==> src/rtl/mul_div_unit.sv <==
// mul_div_unit: multi-cycle signed multiply (radix-2 Booth) and signed divide
// (restoring division on magnitudes with a final sign fix-up).
// A request is taken in IDLE. The unit then runs 32 iterations in RUN and
// publishes the 64-bit result in DONE.
// A divide by zero skips RUN and publishes its fixed result after one cycle.
module mul_div_unit (
  input  logic        clock,
  input  logic        clear,
  input  logic        start,
  input  logic        op,
  input  logic [31:0] A,
  input  logic [31:0] B,
  output logic [31:0] Zhigh,
  output logic [31:0] Zlow,
  output logic        busy,
  output logic        done,
  output logic        div_by_zero
);

  typedef enum logic [1:0] {
    IDLE = 2'd0,
    RUN  = 2'd1,
    DONE = 2'd2
  } state_t;

  state_t      state_q, state_d;
  logic [4:0]  cnt_q, cnt_d;
  logic        op_q, op_d;
  logic [31:0] hi_q, hi_d;        // MUL: Booth accumulator, DIV: partial remainder
  logic [31:0] lo_q, lo_d;        // MUL: multiplier/product low, DIV: dividend/quotient
  logic        qm1_q, qm1_d;      // Booth q_-1 bit
  logic [31:0] mcand_q, mcand_d;  // MUL: multiplicand, DIV: |divisor|
  logic        qneg_q, qneg_d;    // quotient must be negated at the end
  logic        rneg_q, rneg_d;    // remainder must be negated (dividend was negative)
  logic [31:0] zhigh_q, zhigh_d;
  logic [31:0] zlow_q, zlow_d;
  logic        busy_q, busy_d;
  logic        done_q, done_d;
  logic        dbz_q, dbz_d;

  // One-iteration datapath results.
  logic [32:0] booth_sum_s;
  logic [31:0] mul_hi_s;
  logic [31:0] mul_lo_s;
  logic [32:0] rem_shift_s;
  logic [31:0] div_hi_s;
  logic [31:0] div_lo_s;

  // Magnitude of a two's complement value; -2^31 maps to 0x80000000 unsigned.
  function automatic logic [31:0] abs32(input logic [31:0] v);
    return v[31] ? (~v + 32'd1) : v;
  endfunction

  // Two's complement negation, used only when the flag asks for it.
  function automatic logic [31:0] neg_if(input logic [31:0] v, input logic en);
    return en ? (~v + 32'd1) : v;
  endfunction

  // One Booth step and one restoring-division step from the current working registers.
  always_comb begin
    booth_sum_s = {hi_q[31], hi_q};
    case ({lo_q[0], qm1_q})
      2'b01:   booth_sum_s = {hi_q[31], hi_q} + {mcand_q[31], mcand_q};
      2'b10:   booth_sum_s = {hi_q[31], hi_q} - {mcand_q[31], mcand_q};
      default: booth_sum_s = {hi_q[31], hi_q};
    endcase
    // The 33-bit sum keeps the true sign, so the arithmetic shift stays exact
    // even for -2^31 * -2^31.
    mul_hi_s    = booth_sum_s[32:1];
    mul_lo_s    = {booth_sum_s[0], lo_q[31:1]};

    rem_shift_s = {hi_q, lo_q[31]};
    if (rem_shift_s >= {1'b0, mcand_q}) begin
      div_hi_s = 32'(rem_shift_s - {1'b0, mcand_q});
      div_lo_s = {lo_q[30:0], 1'b1};
    end else begin
      div_hi_s = rem_shift_s[31:0];
      div_lo_s = {lo_q[30:0], 1'b0};
    end
  end

  // Next-state, working-register and output-register logic.
  always_comb begin
    state_d = state_q;
    cnt_d   = cnt_q;
    op_d    = op_q;
    hi_d    = hi_q;
    lo_d    = lo_q;
    qm1_d   = qm1_q;
    mcand_d = mcand_q;
    qneg_d  = qneg_q;
    rneg_d  = rneg_q;
    zhigh_d = zhigh_q;
    zlow_d  = zlow_q;
    dbz_d   = dbz_q;
    busy_d  = 1'b0;
    done_d  = 1'b0;

    case (state_q)
      IDLE: begin
        if (start) begin
          op_d   = op;
          cnt_d  = 5'd0;
          qm1_d  = 1'b0;
          hi_d   = 32'd0;
          dbz_d  = 1'b0;
          busy_d = 1'b1;
          if (op) begin
            lo_d    = abs32(A);
            mcand_d = abs32(B);
            qneg_d  = A[31] ^ B[31];
            rneg_d  = A[31];
            if (B == 32'd0) begin
              // The divide-by-zero result is fixed, so it is published on the next edge.
              state_d = DONE;
              done_d  = 1'b1;
              dbz_d   = 1'b1;
              zhigh_d = A;
              zlow_d  = 32'hFFFF_FFFF;
            end else begin
              state_d = RUN;
            end
          end else begin
            lo_d    = B;
            mcand_d = A;
            qneg_d  = 1'b0;
            rneg_d  = 1'b0;
            state_d = RUN;
          end
        end else begin
          state_d = IDLE;
        end
      end
      RUN: begin
        busy_d = 1'b1;
        cnt_d  = cnt_q + 5'd1;
        if (op_q) begin
          hi_d = div_hi_s;
          lo_d = div_lo_s;
        end else begin
          hi_d  = mul_hi_s;
          lo_d  = mul_lo_s;
          qm1_d = lo_q[0];
        end
        if (cnt_q == 5'd31) begin
          // The last iteration loads the result so that it is valid while done is high.
          state_d = DONE;
          done_d  = 1'b1;
          if (op_q) begin
            zhigh_d = neg_if(div_hi_s, rneg_q);
            zlow_d  = neg_if(div_lo_s, qneg_q);
          end else begin
            zhigh_d = mul_hi_s;
            zlow_d  = mul_lo_s;
          end
        end else begin
          state_d = RUN;
        end
      end
      DONE: begin
        state_d = IDLE;
      end
      default: begin
        state_d = IDLE;
      end
    endcase
  end

  // State and data registers with a synchronous active-low clear.
  always_ff @(posedge clock) begin
    if (!clear) begin
      state_q <= IDLE;
      cnt_q   <= 5'd0;
      op_q    <= 1'b0;
      hi_q    <= 32'd0;
      lo_q    <= 32'd0;
      qm1_q   <= 1'b0;
      mcand_q <= 32'd0;
      qneg_q  <= 1'b0;
      rneg_q  <= 1'b0;
      zhigh_q <= 32'd0;
      zlow_q  <= 32'd0;
      busy_q  <= 1'b0;
      done_q  <= 1'b0;
      dbz_q   <= 1'b0;
    end else begin
      state_q <= state_d;
      cnt_q   <= cnt_d;
      op_q    <= op_d;
      hi_q    <= hi_d;
      lo_q    <= lo_d;
      qm1_q   <= qm1_d;
      mcand_q <= mcand_d;
      qneg_q  <= qneg_d;
      rneg_q  <= rneg_d;
      zhigh_q <= zhigh_d;
      zlow_q  <= zlow_d;
      busy_q  <= busy_d;
      done_q  <= done_d;
      dbz_q   <= dbz_d;
    end
  end

  assign Zhigh       = zhigh_q;
  assign Zlow        = zlow_q;
  assign busy        = busy_q;
  assign done        = done_q;
  assign div_by_zero = dbz_q;

endmodule

==> config.mk <==
export PLATFORM = asap7
export DESIGN_NAME = mul_div_unit
export DESIGN_NICKNAME = d
export VERILOG_FILES = /design/src/rtl/mul_div_unit.sv
export SDC_FILE = /design/constraint.sdc
export NUM_CORES = 1
export LEC_CHECK = 0
export BUFFER_PORTS_ARGS = -buffer_cell BUFx2_ASAP7_75t_R
export CORE_UTILIZATION = 45
export CORNER = BC
export DETAILED_ROUTE_END_ITERATION = 10
export PLACE_DENSITY = 0.72
export SYNTH_ARGS = -nofsm -noshare
export SYNTH_HDL_FRONTEND = slang
export SYNTH_SLANG_ARGS = --single-unit
==> constraint.sdc <==
# times in ps, capacitances in fF
create_clock -name clock -period 480 [get_ports clock]
set_input_delay 48 -clock clock [delete_from_list [all_inputs] [get_ports clock]]
set_output_delay 48 -clock clock [all_outputs]
set_load 3 [all_outputs]
==> results of run 1 <==
[through the flow]
stage	instance area [µm²]	power [µW]	worst slack (ps)	hold slack [ps]
final	326.7	2733	7.016	11.94
after global placement	318.1	2025	7.266	40.59
after CTS	326.4	2704	18.92	10.84
after global routing	326.7	2781	3.037	11.27
after floorplan	304.6	1853	5.602	39.04
after detailed placement	318.1	2038	6.674	40.31
[power breakdown]
part / internal, µW / switching, µW
Combinational: 690 / 748
Sequential: 578 / 34.7
Clock: 399 / 282
[per-layer routing]
| metal | share of wire | track usage | wire length (µm) | up-vias |
|---|---|---|---|---|
| M3 | 0.49 | 0.2606 | 4256 | 2189 |
| M6 | 0.00034 | 0 | 3 | 2 |
| M1 | - | - | - | 9553 |
| M5 | 0.026 | 0.02361 | 224 | 6 |
| M2 | 0.35 | 0.3014 | 3082 | 14520 |
| M7 | 0.00046 | 0.0005650 | 4 | - |
| M4 | 0.13 | 0.03190 | 1158 | 195 |
[state kept, by name, summed over array words and instances, names as in the netlist, 2 cells and up]
| name | cells |
|---|---|
| Zhigh | 32 |
| Zlow | 32 |
| hi_q | 32 |
| lo_q | 32 |
| mcand_q | 32 |
| cnt_q | 5 |
| state_q | 2 |
[worst max path at each step]
stage | from | depth (start not counted) | endpoint
floorplan | lo_q[0]$_SDFFE_PN0P_ | 20 | Zhigh[30]$_SDFFE_PN0P_
global placement | A[4] | 15 | lo_q[29]$_SDFFE_PN0P_
detailed placement | A[4] | 15 | lo_q[29]$_SDFFE_PN0P_
CTS | mcand_q[0]$_SDFFE_PN0P_ | 13 | Zhigh[25]$_SDFFE_PN0P_
global route | hi_q[24]$_SDFFE_PN0P_ | 15 | Zhigh[24]$_SDFFE_PN0P_
finish | hi_q[29]$_SDFFE_PN0P_ | 15 | Zhigh[24]$_SDFFE_PN0P_
[cell families after synthesis]
group                    count (synthesis)  synth area share
XOR/XNOR                               251            0.1321
adder cells (fa/ha/maj)                 28           0.01278
buffers and inverters                  408           0.07930
AO/OA/AOI/OAI                          880            0.3391
AND/OR/NAND/NOR                        896            0.2711
flip-flops                             173            0.1656
[placed cells by master (no fill, tap or decap), types with 21 or more instances in the layout]
cell type | netlist | final
OR2x2_ASAP7_75t_R | 82 | 82
BUFx2_ASAP7_75t_R | 208 | 137
OR3x1_ASAP7_75t_R | 118 | 118
AND2x2_ASAP7_75t_R | 182 | 182
AO21x1_ASAP7_75t_R | 183 | 183
XOR2x2_ASAP7_75t_R | 27 | 27
BUFx3_ASAP7_75t_R | 5 | 122
AOI211x1_ASAP7_75t_R | 49 | 49
AND3x1_ASAP7_75t_R | 122 | 121
XNOR2x2_ASAP7_75t_R | 224 | 224
OAI21x1_ASAP7_75t_R | 61 | 61
DFFHQNx1_ASAP7_75t_R | 173 | 172
OA21x2_ASAP7_75t_R | 203 | 203
AO32x1_ASAP7_75t_R | 58 | 58
MAJx2_ASAP7_75t_R | 25 | 25
NAND2x1_ASAP7_75t_R | 184 | 184
AOI21x1_ASAP7_75t_R | 54 | 54
AO221x1_ASAP7_75t_R | 21 | 21
AND4x1_ASAP7_75t_R | 61 | 61
NOR2x1_ASAP7_75t_R | 64 | 64
OR4x1_ASAP7_75t_R | 32 | 32
INVx1_ASAP7_75t_R | 193 | 190
OA211x2_ASAP7_75t_R | 166 | 166
[synthesized netlist by cell type (all sizes together) (4+ instances only)]
cell type	instances
AO21	183
BUF	213
DFFHQN	173
AO22	17
MAJ	25
OR2	82
AOI22	9
OR5	10
OA21	203
NAND3	13
OAI21	61
OAI22	12
AND2	182
AO221	21
OR4	32
OA211	166
AND4	61
AOI21	54
AOI221	4
AO32	58
OA31	10
INV	195
NAND2	184
XOR2	27
OR3	118
AO211	8
AND3	122
AO31	16
NOR3	14
AOI211	49
XNOR2	224
NOR2	64
AND5	14
[layout make-up]
class                   instances  area (µm²)
fillers                      3339       346.5
repair buffers                267       22.22
flip-flops and latches        173       50.48
well taps                     241       7.028
multi-input cells            2055       230.1
clock buffers                  22       6.401
clock inverters                10       1.954
inverters                     195       8.602
[critical path, stage by stage (launching register included)]
cell and delay [ps]:
DFFHQNx1_ASAP7_75t_R 45, XNOR2x2_ASAP7_75t_R 34, AND4x1_ASAP7_75t_R 18, AND2x2_ASAP7_75t_R 20, OA211x2_ASAP7_75t_R 27, OR4x1_ASAP7_75t_R 33, OR2x2_ASAP7_75t_R 23, AO21x1_ASAP7_75t_R 35
BUFx3_ASAP7_75t_R 24, OR3x1_ASAP7_75t_R 27, AOI22x1_ASAP7_75t_R 20, AND4x1_ASAP7_75t_R 57, AND3x1_ASAP7_75t_R 35, OA21x2_ASAP7_75t_R 19, OR4x1_ASAP7_75t_R 12, AO32x1_ASAP7_75t_R 18
==> metrics.log, run 1 <==
[metrics] area enclosed by the die boundary: 785.1 µm²
[metrics] max-cap check violation count: 0
[metrics] worst hold endpoint: lo_q[28]$_SDFFE_PN0P_
[metrics] post-synth top area cell: DFFHQNx1_ASAP7_75t_R
[metrics] GRT Util Overall: 0.1275
[metrics] maximum clock rate: about 2.1 GHz
[metrics] total grt overflow: 0
[metrics] critical register-to-register path endpoint: Zhigh[24]$_SDFFE_PN0P_
[metrics] Finished Layout Cells: 2,963
[metrics] DIE HEIGHT: between 20 and 30 µm
[metrics] Inst Count DP: about 2.9k
[metrics] count of hold buffers inserted by post-cts repair: 0
[metrics] Post-Route Skew: 7.194 ps
[metrics] clock transition at the register clock pins on the worst setup and hold paths after CTS: between 15 and 20 ps
[metrics] FF-to-FF path depth: 15
[metrics] number of unique standard cell types used by synthesis: 42
[metrics] CP max FO: 10
[metrics] portion of the clock cycle consumed by the worst path in the final layout: 0.9854
[metrics] CTS HTree Levels: 4
[metrics] detailed-route wire length: slightly below 9 mm
[metrics] sort of element at the end of the critical path: flop
[metrics] starting utilization of the core area: 0.4525
[metrics] share of synthesized flip-flops with an asynchronous set or reset: 0
[metrics] clock tree root driver cell: BUFx8_ASAP7_75t_R
[metrics] leakage power total: between 0.2 and 0.25 µW
[metrics] synthesized cell area: 304.6 µm²
[metrics] share of the synthesized area in the top cell type: 0.1656
[metrics] weighted congestion reported at the end of routability-driven placement: approximately 0.64
[metrics] slew of the pin with the lowest slew margin: between 200 and 250 ps
[metrics] final setup fails: 0
[metrics] post-layout min period: between 400 and 500 ps
[metrics] share of the yosys chip area belonging to registers: 0.1656
[metrics] Setup Fix Bufs, Post-CTS: 0
[metrics] maximum root-to-sink buffer count: 2
[metrics] outcome: complete, no violations
[metrics] average wire per standard cell: approximately 3 µm
[metrics] global-route wire length before repair: approximately 13 mm
[metrics] relative area change from synthesis to final layout: 7.251%
[metrics] TritonCTS clock tree: done
[metrics] drt first pass iters: 4
[metrics] Worst Path Class, Setup: flop to flop
[metrics] HPWL reported at the end of detailed placement: ~6.7 mm
[metrics] core area: 673.2 µm²
[metrics] final setup TNS: 0 ps
[metrics] Pins Over Slew Limit: 0
[metrics] maximum number of pins on one net before global-route repair: approximately 100
[metrics] Antenna diodes: 0
[metrics] layout cell share with drive strength beyond 1: 0.4625
[metrics] Worst Hold Launch: B[28]
[metrics] setup slack on the worst flop-to-flop path: between 7 and 8 ps
[metrics] antenna-violating nets left: 0
[metrics] required time at the worst-slack endpoint: between 500 and 600 ps
[metrics] class of the most critical hold timing path: input pin to flop
[metrics] number of flip-flops and latches in the synthesized netlist: between 150 and 200
[metrics] nature of the critical path startpoint: flop
[metrics] worst voltage drop across the vdd grid: a little under 5 mV
[metrics] cells taking the most area after synthesis: DFFHQNx1_ASAP7_75t_R 17%, XNOR2x2_ASAP7_75t_R 12%, OA21x2_ASAP7_75t_R 6.8%
[metrics] final core utilization: 0.4853
[metrics] Hold Path Cell Cnt: 3
[metrics] unrepaired setup endpoints after global routing: false
[metrics] number of global-route vias before repair: about 23k
[metrics] total CTS buffers: 17
[metrics] clock latency at the later pin of the worst-skew pair: 63 ps
[metrics] Sinks on Clock Net: 173
[metrics] initial drt markers: 610
[metrics] post-detailed-route DRC marker count: 0
[metrics] Post-Syn Nets: around 2.7k
[metrics] Slew HR: 0.2707
[metrics] number of vias per cell: about 8.9
[metrics] Arr. time, crit path: between 500 and 600 ps
[metrics] CTS-repair resized insts: 0
[metrics] number of buffer cells added on primary ports: 134
[metrics] top flip-flop cell by instance count after synthesis: DFFHQNx1_ASAP7_75t_R
[metrics] DIE WIDTH: between 20 and 30 µm
[metrics] number of ports placed on the die boundary: 135
[metrics] Mean Syn Cell Area: roughly 0.12 µm²
[metrics] power density over the cells: 8363 nW/µm²
[metrics] number of standard cells after synthesis: 2,636
[metrics] FP Rows: 96
[metrics] reg-to-reg critical path startpoint: hi_q[29]$_SDFFE_PN0P_
[metrics] Synthesis Warnings: 1
[metrics] Final Hold Violating Endpoints: 0
[metrics] number of nets in the finished design: approximately 2.8k
[metrics] vias after detailed routing: about 26k
Note: power is estimated with default switching activity, not from simulation.
==> run 2, diff against run 1 <==
--- a/config.mk
+++ b/config.mk
@@ -5,6 +5,7 @@
 export SDC_FILE = /design/constraint.sdc
 export NUM_CORES = 1
 export LEC_CHECK = 0
+export ABC_AREA = 1
 export BUFFER_PORTS_ARGS = -buffer_cell BUFx2_ASAP7_75t_R
 export CORE_UTILIZATION = 45
 export CORNER = BC
==> run 2 against run 1 <==
Effect of this change:
- sequential share of layout area shrank 1.0 points
- final area grew 6.9%
- area after synthesis grew 9.2%
- setup slack gained 25 ps
- global-route usage shrank 0.087 points
- cell count grew 16%
- sequential power grew 14%
- die area grew 8.6%
- largest cell class unchanged
- largest power group unchanged
==> metrics.log, run 2 <==
[metrics] share of the yosys chip area belonging to registers: 0.1516 (-0.01401)
[metrics] sum of M3 wire segment lengths after detailed routing: 4.421 mm (+3.9%)
[metrics] post-detailed-route DRC marker count: 0 (unchanged)
[metrics] fill cell total of the finished layout: 4,013 (+20%)
[metrics] number of flip-flops and latches in the synthesized netlist: 173 (unchanged)
[metrics] slew of the pin with the lowest slew margin: 236.0 ps (+2.603 ps)
[metrics] count of hold buffers inserted by post-cts repair: 0 (unchanged)
[metrics] Post-Route Hold Slack: 7.837 ps (-4.103 ps)
[metrics] relative area change from synthesis to final layout: 4.959%
[metrics] Setup Fix Bufs, Post-CTS: 0 (unchanged)
[metrics] synthesized cell area: 332.8 µm² (+9.2%)
[metrics] number of vias per cell: 7.803 (-13%)
[metrics] layout cell share with drive strength beyond 1: 0.2510 (-0.2115)
[metrics] Hold Path Cell Cnt: 3 (unchanged)
[metrics] worst hold endpoint: Zhigh[22]$_SDFFE_PN0P_
[metrics] number of unique standard cell types used by synthesis: 46 (+9.5%)
[metrics] Sequential Power Share: 0.180 (-0.044)
[metrics] area used by multi-input combinational logic: 247.2 µm² (+7.5%)
[metrics] total grt overflow: 0 (unchanged)
[metrics] reg-to-reg critical path startpoint: hi_q[14]$_SDFFE_PN0P_
[metrics] TritonCTS clock tree: done
[metrics] fraction of power consumed by combinational cells: 0.644 (+0.117)
[metrics] GRT Util Overall: 0.1267 (-0.0008660)
[metrics] Mean Syn Cell Area: 0.1064 µm² (-7.9%)
[metrics] area of placed instances: 341.0 µm² (+7.2%)
[metrics] number of nets in the finished design: 3,237 (+16%)
[metrics] cell with the most instances after synthesis: NAND2x1_ASAP7_75t_R
[metrics] maximum cell stage delay along the critical path: 62 ps (+5 ps)
[metrics] clock tree root driver cell: BUFx8_ASAP7_75t_R
[metrics] number of ports placed on the die boundary: 135 (unchanged)
[metrics] clock latency at the later pin of the worst-skew pair: 64 ps (about the same)
[metrics] leading cell types in the layout, fill and taps excluded: 432 x NAND2x1_ASAP7_75t_R, 421 x INVx1_ASAP7_75t_R, 363 x AO21x1_ASAP7_75t_R
[metrics] final core utilization: 0.4763 (-0.008995)
[metrics] top flip-flop cell by instance count after synthesis: DFFHQNx1_ASAP7_75t_R
[metrics] Commonest cells post-synth: 433 x NAND2x1_ASAP7_75t_R, 425 x INVx1_ASAP7_75t_R, 363 x AO21x1_ASAP7_75t_R
[metrics] power density over the cells: 11,140 nW/µm² (+33%)
[metrics] clock transition at the register clock pins on the worst setup and hold paths after CTS: 11 ps (-5 ps)
[metrics] commonest non-fill, non-tap cell in the layout: NAND2x1_ASAP7_75t_R
[metrics] class of the most critical hold timing path: input pin to flop
[metrics] portion of the clock cycle consumed by the worst path in the final layout: 0.9330 (-0.05242)
[metrics] Sinks on Clock Net: 173 (unchanged)
[metrics] required time at the worst-slack endpoint: 529 ps (about the same)
[metrics] area enclosed by the die boundary: 852.3 µm² (+8.6%)
[metrics] area used by sequential logic in the layout: 50.46 µm² (about the same)
[metrics] HPWL reported at the end of detailed placement: 7.356 mm (+10%)
[metrics] worst voltage drop across the vdd grid: 5.107 mV (+4.2%)
[metrics] total routed wire length on the M2 layer: 3.335 mm (+8.2%)
[metrics] Post-Syn Nets: 3,199 (+18%)
[metrics] Most Frequent Cell on Critical Path: NAND2x1_ASAP7_75t_R
[metrics] nature of the critical path startpoint: flop
[metrics] average wire per standard cell: 2.662 µm (-9.6%)
[metrics] Synthesis Warnings: 1 (unchanged)
[metrics] Worst Setup Slack, final: 32.18 ps (+25.16 ps)
[metrics] number of buffer cells added on primary ports: 134 (unchanged)
[metrics] setup slack on the worst flop-to-flop path: 32 ps (+25 ps)
[metrics] Slew HR: 0.2626 (-0.008133)
[metrics] Arr. time, crit path: 497 ps (-26 ps)
[metrics] Worst Path Class, Setup: flop to flop
[metrics] post-synth top area cell: DFFHQNx1_ASAP7_75t_R
[metrics] global-route wire length before repair: 13.41 mm (+4.1%)
[metrics] share of the synthesized area in the top cell type: 0.1516 (-0.01401)
[metrics] final setup fails: 0 (unchanged)
[metrics] post-place setup slack: 38.77 ps (+32.10 ps)
[metrics] cells taking the most area after synthesis: DFFHQNx1_ASAP7_75t_R 15%, NAND2x1_ASAP7_75t_R 11%, AOI21x1_ASAP7_75t_R 10%
[metrics] core area: 733.4 µm² (+8.9%)
[metrics] Pins Over Slew Limit: 0 (unchanged)
[metrics] max-cap check violation count: 0 (unchanged)
[metrics] part of the total power dissipated in the clock network: 0.176 (-0.073)
[metrics] leakage power total: 0.2380 µW (-2.8%)
[metrics] initial drt markers: 407 (-33%)
[metrics] share of synthesized flip-flops with an asynchronous set or reset: 0 (unchanged)
[metrics] CTS HTree Levels: 4 (unchanged)
[metrics] critical register-to-register path endpoint: Zhigh[28]$_SDFFE_PN0P_
[metrics] CP max FO: 11 (+1)
[metrics] Worst Hold Launch: A[22]
[metrics] Post-Route Skew: 6.556 ps (-0.6385 ps)
[metrics] buffering stage count on the worst path with inverters included: 1 (unchanged)
[metrics] detailed-route wire length: 9.132 mm (+4.6%)
[metrics] unrepaired setup endpoints after global routing: false
[metrics] maximum clock rate: 2.233 GHz (+5.6%)
[metrics] maximum root-to-sink buffer count: 2 (unchanged)
[metrics] Net Switching: 1889 µW (+77%)
[metrics] dominant delay contributor by cell family on the critical path: simple AND/OR/NAND/NOR gates
[metrics] number of global-route vias before repair: 22.92k (-0.15%)
[metrics] Final Hold Violating Endpoints: 0 (unchanged)
[metrics] outcome: complete, no violations
[metrics] antenna-violating nets left: 0 (unchanged)
[metrics] vias after detailed routing: 26.76k (+1.1%)
[metrics] crit path cell chain: NAND2x1 > NAND2x2 > NOR2x1 > AND2x2 > NAND2x1 > OAI21x1 > NAND2x1 > NAND2x2 > BUFx6f > NAND2x2 > NAND2x2 > NOR2x2 > NAND2x1 > NOR2x2 > NAND2x1 > OAI21x1 > NAND2x1 > AOI21x1 > NAND2x1 > OAI21x1 > AOI21x1
[metrics] number of standard cells after synthesis: 3,128 (+19%)
[metrics] M4 WL post-DR: 1.175 mm (+1.5%)
[metrics] CTS-repair resized insts: 0 (unchanged)
[metrics] post-layout min period: 447.8 ps (-25.16 ps)
[metrics] DIE WIDTH: 29.20 µm (+4.2%)
[metrics] DIE HEIGHT: 29.20 µm (+4.2%)
[metrics] total CTS buffers: 17 (unchanged)
[metrics] internal power summed over all cells: 2000 µW (+20%)
[metrics] cell at the slowest stage of the critical path: DFFHQNx1_ASAP7_75t_R
[metrics] drt first pass iters: 4 (unchanged)
[metrics] maximum number of pins on one net before global-route repair: 76 (-26%)
[metrics] weighted congestion reported at the end of routability-driven placement: 0.6475 (+0.47%)
[metrics] post-route standard cell area excluding fillers: 349.3 µm² (+6.9%)
[metrics] FF-to-FF path depth: 21 (+6)
[metrics] starting utilization of the core area: 0.4538 (+0.001310)
[metrics] Antenna diodes: 0 (unchanged)
[metrics] final setup TNS: 0 ps (unchanged)
[metrics] sort of element at the end of the critical path: flop
[metrics] FP Rows: 100 (+4.2%)
[metrics] proportion of total power due to net switching: 0.4857 (+0.09608)
==> run 2: worst max-delay path by stage <==
stage	depth (start not counted)	to	slack, ps	from
2_1_floorplan	19	Zhigh[14]$_SDFFE_PN0P_	75	qm1_q$_SDFFE_PN0P_
3_3_place_gp	20	Zhigh[27]$_SDFFE_PN0P_	44	hi_q[14]$_SDFFE_PN0P_
3_5_place_dp	20	Zhigh[27]$_SDFFE_PN0P_	39	hi_q[14]$_SDFFE_PN0P_
4_1_cts	21	Zhigh[28]$_SDFFE_PN0P_	46	hi_q[14]$_SDFFE_PN0P_
5_1_grt	21	Zhigh[22]$_SDFFE_PN0P_	18	hi_q[14]$_SDFFE_PN0P_
6_report	21	Zhigh[28]$_SDFFE_PN0P_	32	hi_q[14]$_SDFFE_PN0P_
==> run 2: cell families after synthesis <==
group / after synthesis / share of synthesized area
xor+xnor: 196 / 0.09484
buf+inv: 627 / 0.1060
flops: 173 / 0.1516
simple gates: 1052 / 0.3003
compound gates: 1075 / 0.3446
fa+ha+maj: 5 / 0.002628
==> run 2: worst reg2reg max path, stage delays in order, from the launching register on <==
cell                  delay, ps
DFFHQNx1_ASAP7_75t_R         62
NAND2x1_ASAP7_75t_R          34
NAND2x2_ASAP7_75t_R          16
NOR2x1_ASAP7_75t_R           18
AND2x2_ASAP7_75t_R           21
NAND2x1_ASAP7_75t_R          13
OAI21x1_ASAP7_75t_R          17
NAND2x1_ASAP7_75t_R          13
NAND2x2_ASAP7_75t_R          30
BUFx6f_ASAP7_75t_R           30
NAND2x2_ASAP7_75t_R           9
NAND2x2_ASAP7_75t_R          14
NOR2x2_ASAP7_75t_R           14
NAND2x1_ASAP7_75t_R          21
NOR2x2_ASAP7_75t_R           24
NAND2x1_ASAP7_75t_R          29
OAI21x1_ASAP7_75t_R          16
NAND2x1_ASAP7_75t_R          15
AOI21x1_ASAP7_75t_R           9
NAND2x1_ASAP7_75t_R          13
OAI21x1_ASAP7_75t_R           8
AOI21x1_ASAP7_75t_R           9
==> run 2: routing by layer <==
layer  vias to the layer above  part of all wire  global-route usage
M1                       10150                 -                   -
M2                       14560              0.37              0.3019
M3                        1899              0.48              0.2543
M4                         161              0.13             0.03638
M5                           2             0.022             0.02205
M6                           0                 0                   0
M7                           -                 0                   0
==> run 2: layout make-up <==
type / count / share of cell area
sequential: 173 / 0.1445
tap: 251 / 0.02095
clock buffer: 21 / 0.01870
multi-input combinational: 2328 / 0.7077
inverter: 449 / 0.05764
clock inverter: 11 / 0.005009
timing repair buffer: 197 / 0.04558
==> run 2: through the flow <==
stage	power, µW	std cells
after global routing	3992	3430
final	3890	3430
after floorplan	2901	3128
after detailed placement	3184	3398
after global placement	3174	3398
after CTS	3863	3430
==> run 2: power groups by stage <==
| stage | Sequential (µW) | Combinational, µW | Clock [µW] |
|---|---|---|---|
| 2_1_floorplan | 688 | 2210 | 0 |
| 3_3_place_gp | 715 | 2460 | 0 |
| 3_5_place_dp | 716 | 2470 | 0 |
| 4_1_cts | 699 | 2470 | 689 |
| 5_1_grt | 703 | 2580 | 707 |
| 6_report | 699 | 2500 | 687 |
==> run 3, diff against run 2 <==
--- a/config.mk
+++ b/config.mk
@@ -10,7 +10,7 @@
 export CORE_UTILIZATION = 45
 export CORNER = BC
 export DETAILED_ROUTE_END_ITERATION = 10
-export PLACE_DENSITY = 0.72
+export PLACE_DENSITY = 0.7
 export SYNTH_ARGS = -nofsm -noshare
 export SYNTH_HDL_FRONTEND = slang
 export SYNTH_SLANG_ARGS = --single-unit
==> constraint.sdc (replaced) <==
# times in ps, capacitances in fF
create_clock -name clock -period 545 [get_ports clock]
set_input_delay 54.5 -clock clock [delete_from_list [all_inputs] [get_ports clock]]
set_output_delay 54.5 -clock clock [all_outputs]
set_load 10 [all_outputs]
==> run 3 against run 2 <==
Effect of this change:
- core utilization decreased by 0.51 points
- combinational power is 10% lower
- count of clock-buffer cells in the layout grew 3
- first-iteration DRC count fell by 8.8%
- routed wire length grew 0.85%
- worst hold slack better by 7.1 ps
- flip-flop and latch count stayed put
- die area stayed put
- final area shrank 1.1%
- register-to-register slack gained 41 ps
==> metrics.log, run 3 (same netlist as run 2, synthesis figures left out) <==
[metrics] FP Rows: 100 (unchanged)
[metrics] layout cell share with drive strength beyond 1: 0.2432 (-0.007856)
[metrics] clock tree root driver cell: BUFx8_ASAP7_75t_R
[metrics] maximum number of pins on one net before global-route repair: 81 (+6.6%)
[metrics] number of nets in the finished design: 3,204 (-1.0%)
[metrics] area used by multi-input combinational logic: 247.2 µm² (unchanged)
[metrics] crit path cell chain: INVx3 > NAND2x2 > NAND2x2 > NOR2x2 > NAND2x2 > NOR2x1 > NAND2x2 > NOR2x1 > NOR2x1 > NAND2x1 > NOR2x2 > NAND2x1 > NAND2x2 > NOR2x2 > NAND2x1 > INVx1 > NAND2x1 > OAI21x1 > NAND2x1 > NAND3x1 > NAND2x1 > OAI22x1 > AOI21x1
[metrics] portion of the clock cycle consumed by the worst path in the final layout: 0.8666 (-0.06639)
[metrics] part of the total power dissipated in the clock network: 0.176 (about the same)
[metrics] commonest non-fill, non-tap cell in the layout: NAND2x1_ASAP7_75t_R
[metrics] Antenna diodes: 0 (unchanged)
[metrics] internal power summed over all cells: 1770 µW (-12%)
[metrics] Setup Fix Bufs, Post-CTS: 0 (unchanged)
[metrics] setup slack on the worst flop-to-flop path: 73 ps (+41 ps)
[metrics] Worst Path Class, Setup: flop to flop
[metrics] post-detailed-route DRC marker count: 0 (unchanged)
[metrics] clock latency at the later pin of the worst-skew pair: 64 ps (about the same)
[metrics] cell at the slowest stage of the critical path: DFFHQNx1_ASAP7_75t_R
[metrics] total CTS buffers: 17 (unchanged)
[metrics] detailed-route wire length: 9.210 mm (+0.85%)
[metrics] CTS-repair resized insts: 0 (unchanged)
[metrics] proportion of total power due to net switching: 0.4919 (+0.006204)
[metrics] GRT Util Overall: 0.1279 (+0.001186)
[metrics] Sequential Power Share: 0.180 (about the same)
[metrics] number of global-route vias before repair: 23.07k (+0.62%)
[metrics] Hold Path Cell Cnt: 3 (unchanged)
[metrics] starting utilization of the core area: 0.4538 (unchanged)
[metrics] count of hold buffers inserted by post-cts repair: 0 (unchanged)
[metrics] area used by sequential logic in the layout: 50.46 µm² (unchanged)
[metrics] worst voltage drop across the vdd grid: 4.078 mV (-20%)
[metrics] Net Switching: 1714 µW (-9.3%)
[metrics] Post-Route Skew: 7.031 ps (+0.4750 ps)
[metrics] Pins Over Slew Limit: 0 (unchanged)
[metrics] DIE WIDTH: 29.20 µm (unchanged)
[metrics] Final Hold Violating Endpoints: 0 (unchanged)
[metrics] first element of the critical path: hi_q[25]$_SDFFE_PN0P_
[metrics] DIE HEIGHT: 29.20 µm (unchanged)
[metrics] total grt overflow: 0 (unchanged)
[metrics] Sinks on Clock Net: 173 (unchanged)
[metrics] relative area change from synthesis to final layout: 3.824%
[metrics] average wire per standard cell: 2.711 µm (+1.8%)
[metrics] initial drt markers: 371 (-8.8%)
[metrics] number of vias per cell: 7.854 (+0.66%)
[metrics] maximum root-to-sink buffer count: 2 (unchanged)
[metrics] PnR Total Power: 3483 µW (-10%)
[metrics] core area: 733.4 µm² (unchanged)
[metrics] drt first pass iters: 4 (unchanged)
[metrics] unrepaired setup endpoints after global routing: false
[metrics] CP max FO: 23 (+12)
[metrics] worst hold endpoint: Zhigh[22]$_SDFFE_PN0P_
[metrics] class of the most critical hold timing path: input pin to flop
[metrics] HPWL reported at the end of detailed placement: 7.402 mm (+0.63%)
[metrics] FF-to-FF path depth: 23 (+9.5%)
[metrics] nature of the critical path startpoint: flop
[metrics] Most Frequent Cell on Critical Path: NAND2x1_ASAP7_75t_R
[metrics] reg-to-reg critical path startpoint: hi_q[25]$_SDFFE_PN0P_
[metrics] weighted congestion reported at the end of routability-driven placement: 0.6568 (+1.4%)
[metrics] leading cell types in the layout, fill and taps excluded: 432 x NAND2x1_ASAP7_75t_R, 421 x INVx1_ASAP7_75t_R, 363 x AO21x1_ASAP7_75t_R
[metrics] post-layout min period: 472.3 ps (+24.46 ps)
[metrics] maximum cell stage delay along the critical path: 62 ps (about the same)
[metrics] final setup TNS: 0 ps (unchanged)
[metrics] outcome: complete, no violations
[metrics] final setup fails: 0 (unchanged)
[metrics] CTS HTree Levels: 4 (unchanged)
[metrics] required time at the worst-slack endpoint: 594 ps (+65 ps)
[metrics] maximum clock rate: 2.117 GHz (-5.2%)
[metrics] fraction of power consumed by combinational cells: 0.644 (about the same)
[metrics] number of buffer cells added on primary ports: 134 (unchanged)
[metrics] max-cap check violation count: 0 (unchanged)
[metrics] clock transition at the register clock pins on the worst setup and hold paths after CTS: 12 ps (about the same)
[metrics] sort of element at the end of the critical path: flop
[metrics] Worst Hold Launch: A[22]
[metrics] global-route wire length before repair: 13.54 mm (+0.96%)
[metrics] fill cell total of the finished layout: 4,058 (+1.1%)
[metrics] number of ports placed on the die boundary: 135 (unchanged)
[metrics] TritonCTS clock tree: done
[metrics] area enclosed by the die boundary: 852.3 µm² (unchanged)
[metrics] Slew HR: 0.1961 (-0.06651)
[metrics] antenna-violating nets left: 0 (unchanged)
[metrics] leakage power total: 0.2336 µW (-1.9%)
[metrics] slew of the pin with the lowest slew margin: 257.2 ps (+21.28 ps)
[metrics] Arr. time, crit path: 521 ps (+25 ps)
[metrics] power density over the cells: 10,080 nW/µm² (-9.5%)
[metrics] critical register-to-register path endpoint: Zhigh[22]$_SDFFE_PN0P_
[metrics] vias after detailed routing: 26.68k (-0.31%)
[run 3: cell types whose count changed in the layout (fill, tap and decap cells not counted), sizes merged]
cell / before / now
CKINVDC: 3 / 0
BUF: 218 / 188
[run 3: power groups by stage]
stage	sequential [µW]	combinational, µW	clock, µW
after CTS	628	2210	615
after global placement	642	2200	0
after floorplan	606	2010	0
after detailed placement	642	2210	0
after global routing	631	2310	631
final	629	2240	613
[run 3: worst max-delay path by stage]
stage / endpoint / slack [ps] / cells after the start
after global routing: Zhigh[27]$_SDFFE_PN0P_ / 61 / 23
after CTS: Zhigh[12]$_SDFFE_PN0P_ / 85 / 21
after detailed placement: Zhigh[27]$_SDFFE_PN0P_ / 83 / 23
after global placement: Zhigh[27]$_SDFFE_PN0P_ / 85 / 23
after floorplan: Zhigh[14]$_SDFFE_PN0P_ / 140 / 19
final: Zhigh[22]$_SDFFE_PN0P_ / 73 / 23
[run 3: layout make-up]
type                    count  share of cell area
clock buffers              24             0.02013
inverters                 449             0.05827
flip-flops and latches    173              0.1460
well taps                 251             0.02118
repair buffers            164             0.03671
multi-input cells        2328              0.7154
clock inverters             8            0.002278
[run 3: worst max-delay path: cells and delay by family, from the launching register on]
family / cells / cell delay, ps
buf+inv: 2 / 36
simple gates: 18 / 305
flops: 1 / 62
compound gates: 3 / 39
[run 3: layer usage]
| metal | up-vias | wire (µm) | GRT usage |
|---|---|---|---|
| M2 | 14560 | 3414 | 0.3074 |
| M6 | 0 | 0 | 0 |
| M7 | - | 0 | 0 |
| M5 | 0 | 191 | 0.02209 |
| M1 | 10080 | - | - |
| M4 | 156 | 1184 | 0.03656 |
| M3 | 1888 | 4420 | 0.2547 |
[run 3: metrics by stage]
stage	setup WS (ps)	cells	hold slack [ps]	util	instance area (µm²)
2_1_floorplan	139.7	3128	38.82	-	332.8
3_3_place_gp	85.01	3365	40.58	0.4606	337.8
3_5_place_dp	83.29	3365	40.32	0.4606	337.8
4_1_cts	85.11	3397	8.535	0.4712	345.5
5_1_grt	60.69	3397	11.13	0.4712	345.5
6_report	72.72	3397	14.93	0.4712	345.5
